$ cat src/rtl/arm_alu_regfile.sv
// arm_alu_regfile: 16x32 register file (R15 = PC) feeding a combinational ARM-style ALU
// Ports:
//   Clk, RESET       clock, asynchronous active-high reset (clears all registers)
//   Pcin, LOADPC     PC load value and its write enable into R15
//   RSLCT            [3:0] Rn(IR), [7:4] Rm, [11:8] Rs, [15:12] Rd, [19:16] Rn(CU)
//   IR_CU            1 selects Rn from RSLCT[3:0], 0 from RSLCT[19:16]
//   LOAD             write Out into R[Rd]
//   OP, FLAGS, S     ALU opcode, incoming NZCV, flag update enable
//   ALU_OUT          ALU result output enable (0 forces Out and write data to 0)
//   Rn, Rm, Rs       read-port data
//   PCout            R15 contents
//   Out, FLAGS_OUT   ALU result / write data, NZCV result
// Build option: define ALU_MUL_EN to make OP=20 a 32-bit low-half multiply.
module arm_alu_regfile (
   input  logic        Clk,
   input  logic        RESET,
   input  logic [31:0] Pcin,
   input  logic [19:0] RSLCT,
   input  logic        LOADPC,
   input  logic        LOAD,
   input  logic        IR_CU,
   input  logic [4:0]  OP,
   input  logic [3:0]  FLAGS,
   input  logic        S,
   input  logic        ALU_OUT,
   output logic [31:0] Rn,
   output logic [31:0] Rm,
   output logic [31:0] Rs,
   output logic [31:0] PCout,
   output logic [31:0] Out,
   output logic [3:0]  FLAGS_OUT
);
   logic [31:0] r [16];
   logic [3:0]  rn_sel;
   logic [31:0] x, y, res;
   logic [32:0] sum;
   logic        ci, ar, v;

   assign rn_sel = IR_CU ? RSLCT[3:0] : RSLCT[19:16];
   assign Rn     = r[rn_sel];
   assign Rm     = r[RSLCT[7:4]];
   assign Rs     = r[RSLCT[11:8]];
   assign PCout  = r[15];

   // The PC load is placed last so it overrides a LOAD that also targets R15.
   always_ff @(posedge Clk or posedge RESET) begin
      if (RESET) begin
         for (int i = 0; i < 16; i++) r[i] <= '0;
      end else begin
         if (LOAD) r[RSLCT[15:12]] <= Out;
         if (LOADPC) r[15] <= Pcin;
      end
   end

   // Every arithmetic op is x + y + ci; subtracts invert one operand so C = NOT borrow.
   always_comb begin
      x  = Rn;
      y  = Rm;
      ci = 1'b0;
      ar = 1'b1;
      case (OP)
         5'd2, 5'd10: begin y = ~Rm; ci = 1'b1; end
         5'd3:        begin x = Rm; y = ~Rn; ci = 1'b1; end
         5'd5:        ci = FLAGS[1];
         5'd6:        begin y = ~Rm; ci = FLAGS[1]; end
         5'd7:        begin x = Rm; y = ~Rn; ci = FLAGS[1]; end
         5'd16:       y = 32'd4;
         5'd19:       begin x = Rm; y = 32'd4; end
         5'd4, 5'd11: ;
         default:     ar = 1'b0;
      endcase
      sum = {1'b0, x} + {1'b0, y} + {32'd0, ci};
      v   = (x[31] == y[31]) && (sum[31] != x[31]);
      case (OP)
         5'd0, 5'd8: res = Rn & Rm;
         5'd1, 5'd9: res = Rn ^ Rm;
         5'd12:      res = Rn | Rm;
         5'd13:      res = Rm;
         5'd14:      res = Rn & ~Rm;
         5'd15:      res = ~Rm;
         5'd17:      res = Rn;
         5'd18:      res = Rm;
`ifdef ALU_MUL_EN
         5'd20:      res = Rn * Rm;
`endif
         default:    res = ar ? sum[31:0] : 32'd0;
      endcase
   end

   assign Out       = ALU_OUT ? res : 32'd0;
   assign FLAGS_OUT = S ? {res[31], res == 32'd0, ar ? sum[32] : FLAGS[1], ar ? v : FLAGS[0]} : FLAGS;
endmodule

$ cat config.mk
export PLATFORM = asap7
export DESIGN_NAME = arm_alu_regfile
export DESIGN_NICKNAME = d
export VERILOG_FILES = /design/src/rtl/arm_alu_regfile.sv
export SDC_FILE = /design/constraint.sdc
export NUM_CORES = 2
export LEC_CHECK = 0
export BUFFER_PORTS_ARGS = -buffer_cell BUFx2_ASAP7_75t_R
export CORE_MARGIN = 2
export CORE_UTILIZATION = 35
export CORNER = BC
export DETAILED_ROUTE_END_ITERATION = 10
export PLACE_DENSITY = 0.63
export SLEW_MARGIN = 20
export SYNTH_ARGS = -nofsm -noshare
export SYNTH_HDL_FRONTEND = slang
export SYNTH_SLANG_ARGS = --single-unit
$ cat constraint.sdc
# times in ps, capacitances in fF
create_clock -name Clk -period 1170 [get_ports Clk]
set_clock_uncertainty 15 [all_clocks]
set_input_delay 58.5 -clock Clk [delete_from_list [all_inputs] [get_ports Clk]]
set_output_delay 58.5 -clock Clk [all_outputs]
set_load 1 [all_outputs]
### Yosys cells after proc, flatten, opt, wreduce, memory -nomap -nowiden

Index checks and enable logic that the tools add are counted.

| word-level totals | value |
|---|---|
| register bits | 512 |
| bits of input ports | 68 |

| cells by class | value |
|---|---|
| $add $sub $neg | 2 |
| $lt $le $gt $ge | 5 |
| equal/unequal tests | 21 |
| mux-type cells | 25 |
| bitwise logic cells | 10 |
| reduce and logical (&&, ||, !) cells | 15 |

Operators with widths:

| cell | count |
|---|---|
| $bwmux W512 | 1 |
| $bmux W32 S4 | 3 |
| $mux W32 | 12 |
| $pmux W32 S7 | 1 |
| $demux W32 S4 | 1 |
| $pmux W32 S3 | 1 |
| $and A32 B32 Y32 | 2 |
| $not A32 Y32 | 2 |
| $eq A5 B4 Y1 const B | 8 |
| $add A32 B32 Y33 | 1 |
| $add A33 B1 Y33 | 1 |
| $logic_not A32 Y1 | 1 |
| $or A32 B32 Y32 | 1 |
| $xor A32 B32 Y32 | 1 |
| $eq A5 B3 Y1 const B | 4 |
| $eq A5 B5 Y1 const B | 4 |
| $ge A5 B5 Y1 const B | 4 |
| $not A4 Y5 | 4 |
| $reduce_or A3 Y1 | 4 |
| $eq A5 B2 Y1 const B | 2 |
| $reduce_or A10 Y1 | 1 |
| $reduce_or A2 Y1 | 5 |
| $mux W4 | 2 |
| $eq A5 B1 Y1 const B | 1 |
| 8 further kinds | 11 |

### Longest topological paths before layout

| logic depth | value |
|---|---|
| word-level depth | 15 |
| gate-level depth with buffers | 27 |
| gate-level depth less buffers | 21 |

### Least setup slack after synthesis

Ideal clock, no wire load.

| timing path | value |
|---|---|
| kind | input port to output port |
| start | input IR_CU |
| end | output FLAGS_OUT[2] |
| data arrival time | 592.7 ps |
| required time | 1096.5 ps |
| slack | 503.8 ps |
| stages on the path | 25 |
| path buffers | 4 |
| path through | BUFx6f NAND2x2 OAI21x1 BUFx3 BUFx2 BUFx3 AND2x2 AO21x1 OA211x2 OR3x1 NAND2x1 OA21x2 FAx1 FAx1 INVx1 OA211x2 OA31x2 AO211x2 AO32x1 NOR2x1 OA211x2 OA211x2 AND4x1 AND5x1 AO32x1 |

| between the ends | value |
|---|---|
| cells in the longest elaborated chain, start to end | 13 |
| elaborated cells between the ends (all ways) | 18 |
| classes of those cells | 2 x add/sub; 9 x mux; 6 x bitwise; 1 x reduce/logical |

RTL lines:

| element | line | source |
|---|---|---|
| start, declared | 21 | `input logic IR_CU,` |
| $mux W4 * | 39 | `assign rn_sel = IR_CU ? RSLCT[3:0] : RSLCT[19:16];` |
| $not A4 Y5 (implied by the code) * | 40 | `assign Rn = r[rn_sel];` |
| $bmux W32 S4 * | 40 |  |
| $mux W32 (implied by the code) * (2 in series) | 40 |  |
| net Rn[0] | 26 | `output logic [31:0] Rn,` |
| $not A32 Y32 | 63, 66 |  |
| $pmux W32 S3 | 61 | `case (OP)` |
| $add A32 B32 Y33 | 72 | `sum = {1'b0, x} + {1'b0, y} + {32'd0, ci};` |
| $add A33 B1 Y33 | 72 |  |
| $mux W32 | 86 | `default: res = ar ? sum[31:0] : 32'd0;` |
| $pmux W32 S7 * | 74 | `case (OP)` |
| $logic_not A32 Y1 * | 91 | `assign FLAGS_OUT = S ? {res[31], res == 32'd0, ar ? sum[32] : FLAGS[1], ar ? v : FLAGS[0]} : FLAGS;` |
| $mux W4 * | 91 |  |
| end, declared | 31 | `output logic [3:0] FLAGS_OUT` |

The timed path passes the listed nets; every way through them passes the cells marked *. The select of a mux whose other input is x is not followed.

### Final worst setup path

| timing path | value |
|---|---|
| start | input IR_CU |
| end | output Out[28] |

| between the ends | value |
|---|---|
| cells in the longest elaborated chain, start to end | 12 |
| elaborated cells between the ends (all ways) | 17 |
| classes of those cells | 2 x add/sub; 9 x mux; 6 x bitwise |

RTL lines:

| element | line | source |
|---|---|---|
| $mux W4 * | 39 |  |
| $not A4 Y5 (implied by the code) * | 40 |  |
| $bmux W32 S4 * | 40 |  |
| $mux W32 (implied by the code) * (2 in series) | 40 |  |
| $not A32 Y32 | 63, 66 |  |
| $pmux W32 S3 | 61 |  |
| $add A32 B32 Y33 | 72 |  |
| $add A33 B1 Y33 | 72 |  |
| $mux W32 | 86 |  |
| $pmux W32 S7 * | 74 |  |
| $mux W32 * | 90 | `assign Out = ALU_OUT ? res : 32'd0;` |
| end, declared | 30 | `output logic [31:0] Out,` |

Every way passes the cells marked *; elsewhere a longest branch is shown, timed or not. The select of a mux whose other input is x is not followed.

==> metrics.txt <==
top post-synthesis cells by area DFFASRHQNx1 28%, OA211x2 13%, AO21x1 11%; RSZ-0062 raised after global routing no; initial drt markers 2385; final wirelength 26200 um; Hold Crit Depth 4; Clock Path Buffers 3; worst slew pin tran 268 ps; final worst path period share 0.782; R2R cell count 22; Top Ports 232; Worst Hold End PCout[22]$_DFFE_PP0P_; Syn Inst Count 5778; fmax 1090 MHz; worst r2r src r[288]$_DFFE_PP0P_; ys async rst share 1.00; Worst Min Path Start Pcin[22]; Yosys top cell by area DFFASRHQNx1; CTS Buf Count 28; wire length on M2 8650 um; Hold Vio Cnt, Final 0; Synth Cell Area 704 um^2; ys flop type DFFASRHQNx1; Sink Count 512; CORE AREA 1990 um^2; Max Slew Vio Count 0; M4 routed WL 4910 um; setup violators final 0; share of post-route cells with drive strength above 1 0.295; gr usage total 0.124; distinct cell type count after synthesis 49; detail-routed via count per cell 9.64; largest net degree at the start of global routing 122; Post-CTS Setup Inserts 0; Vias 63000; die height 48.9 um; hpwl dp 17600 um; drt wl/cell 4.00 um; nets@finish 6173; Setup TNS 0 ps; # rows 165; H-tree levels 1; yosys warns 1; post-route ant nets 0; Design Area, Final 740 um^2; min Tclk post-route 915 ps; Worst Path Required 1097 ps; crit start category primary input; Multi-input gate area 449 um^2; Residual DRC 0; WS Path Type primary input to output pin; Pre-Repair DR Iteration Count 6; maximum vdd drop 2.21 mV; synthesized flop and latch total 512; register area 194 um^2; Placer Congestion 0.623; reg2reg end PCout[28]$_DFFE_PP0P_; status finished clean; CTS Hold Buffers Added 69; vias in the first global route 51100; Initial Utilization 0.353; Seq/Total Area, Yosys 0.276; Fillers 9679; Post-Place Cell Area 718 um^2; WP data arrival 842 ps; CTS tree done; Max Cap Viol 0; Overflow after GRT 0; total die area 2390 um^2; kind of end point of the critical path output pin; # resized after CTS 0; Worst-path clk slew 15 ps; Syn-to-layout area delta 5.17%; M3 wire length 11800 um; fin worst setup slack 255 ps; Die W 48.9 um; FF-to-FF setup slack 544 ps; first-pass GRT wire length 35700 um; Pleak 386 nW; min-delay worst type primary input to flip-flop; worst-path maximum fanout 71; diode count 0; relative slew slack 0.162; PwrDens 4540 nW/um^2; Clock Latency Late Sink 77 ps; clk root buf BUFx16f; PortBufs 231; Syn Area/Cell 0.122 um^2; post-synth top area share 0.276; pre-CTS WS 277 ps
Yosys cell counts, types with 18 or more instances:
cell         count
OAI22x1         27
OR4x1           20
AOI21x1        106
INVx1          344
OAI21x1         36
NAND3x1         29
AO221x1         47
AOI211x1        82
AO21x1         886
NAND2x1        604
NOR2x1         619
AND3x1         111
OA22x2          21
OR2x2           32
OA33x2          29
OA21x2         147
DFFASRHQNx1    512
AND2x2         168
AO32x1          27
OA211x2        785
OR3x1          256
BUFx3           67
NOR3x1          27
AO222x2         18
AND4x1          31
BUFx2          522
AO211x2         88
AOI22x1         20
how the worst max path moves through the flow:
stage	from	end	slack (ps)
floorplan	RESET	PCout[0]$_DFFE_PP0P_	111
global placement	IR_CU	Out[28]	277
detailed placement	IR_CU	Out[28]	277
CTS	IR_CU	Out[28]	277
global route	IR_CU	Out[28]	248
finish	IR_CU	Out[28]	255
logic make-up (layout without fill, tap and decap cells):
kind of cell    after synthesis  after routing  share of synthesized area
buf+inv                     957            792                     0.0873
compound gates             2372           2372                      0.386
flops                       512            512                      0.276
other cells                   1            512                  0.0000621
fa+ha+maj                     8              8                    0.00170
simple gates               1915           1915                      0.246
xor+xnor                     13             13                    0.00298
stage by stage:
step	power, W	util	std cells	hold slack, ps
global placement	0.00271	0.360	6409	38.1
global route	0.00344	0.371	6537	3.42
CTS	0.00333	0.370	6530	1.37
floorplan	0.00249	-	6289	32.7
finish	0.00336	0.371	6537	9.46
detailed placement	0.00272	0.360	6410	37.9
flip-flops by register name, summed over array words and instances, names as in the netlist:
signal / flops
r: 480
PCout: 32
final cells by class:
class                   count  area share
multi-input cells        4308       0.606
flip-flops and latches    512       0.262
repair buffers            388      0.0440
tie cells                 512      0.0302
inverters                 353      0.0212
clock buffers              32      0.0170
well taps                 413      0.0163
clock inverters            19     0.00339
report_power, final:
group / internal [W] / leakage (nW) / switching [W]
clock: 0.000339 / 14.6 / 0.000268
sequential: 0.000816 / 58.1 / 0.000258
combinational: 0.000826 / 313 / 0.000853
per-layer routing:
| layer | vias to the layer above | part of all wire | GRT usage |
|---|---|---|---|
| M7 | - | 0 | 0 |
| M6 | 0 | 0.00073 | 0 |
| M5 | 19 | 0.028 | 0.0216 |
| M4 | 513 | 0.19 | 0.0634 |
| M3 | 6417 | 0.45 | 0.238 |
| M2 | 35200 | 0.33 | 0.287 |
| M1 | 20900 | - | - |
worst max-delay path: stages:
cell     delay [ps]
BUFx3            18
NAND2x2          88
OAI21x1         102
BUFx3            52
AND2x2           24
OR3x1            19
OA211x2          26
OR3x1            28
NAND2x1          17
OA21x2           21
FAx1             23
FAx1             31
INVx1             9
OA211x2          29
OA31x2           20
AO211x2          27
AO32x1           41
OA21x2           26
AO21x1           20
XNOR2x1          17
AOI21x1          14
NOR2x1           47
BUFx2            36
placed cells by master, fill, tap and decap left out, drive strengths merged, types with 147 or more instances in the layout:
cell type,n
OA21,147
AND2,172
TIEHI,512
NOR2,621
INV,369
DFFASRHQN,512
OR3,256
BUF,420
NAND2,609
AO21,888
OA211,785
Note: power is estimated with default switching activity, not from simulation.
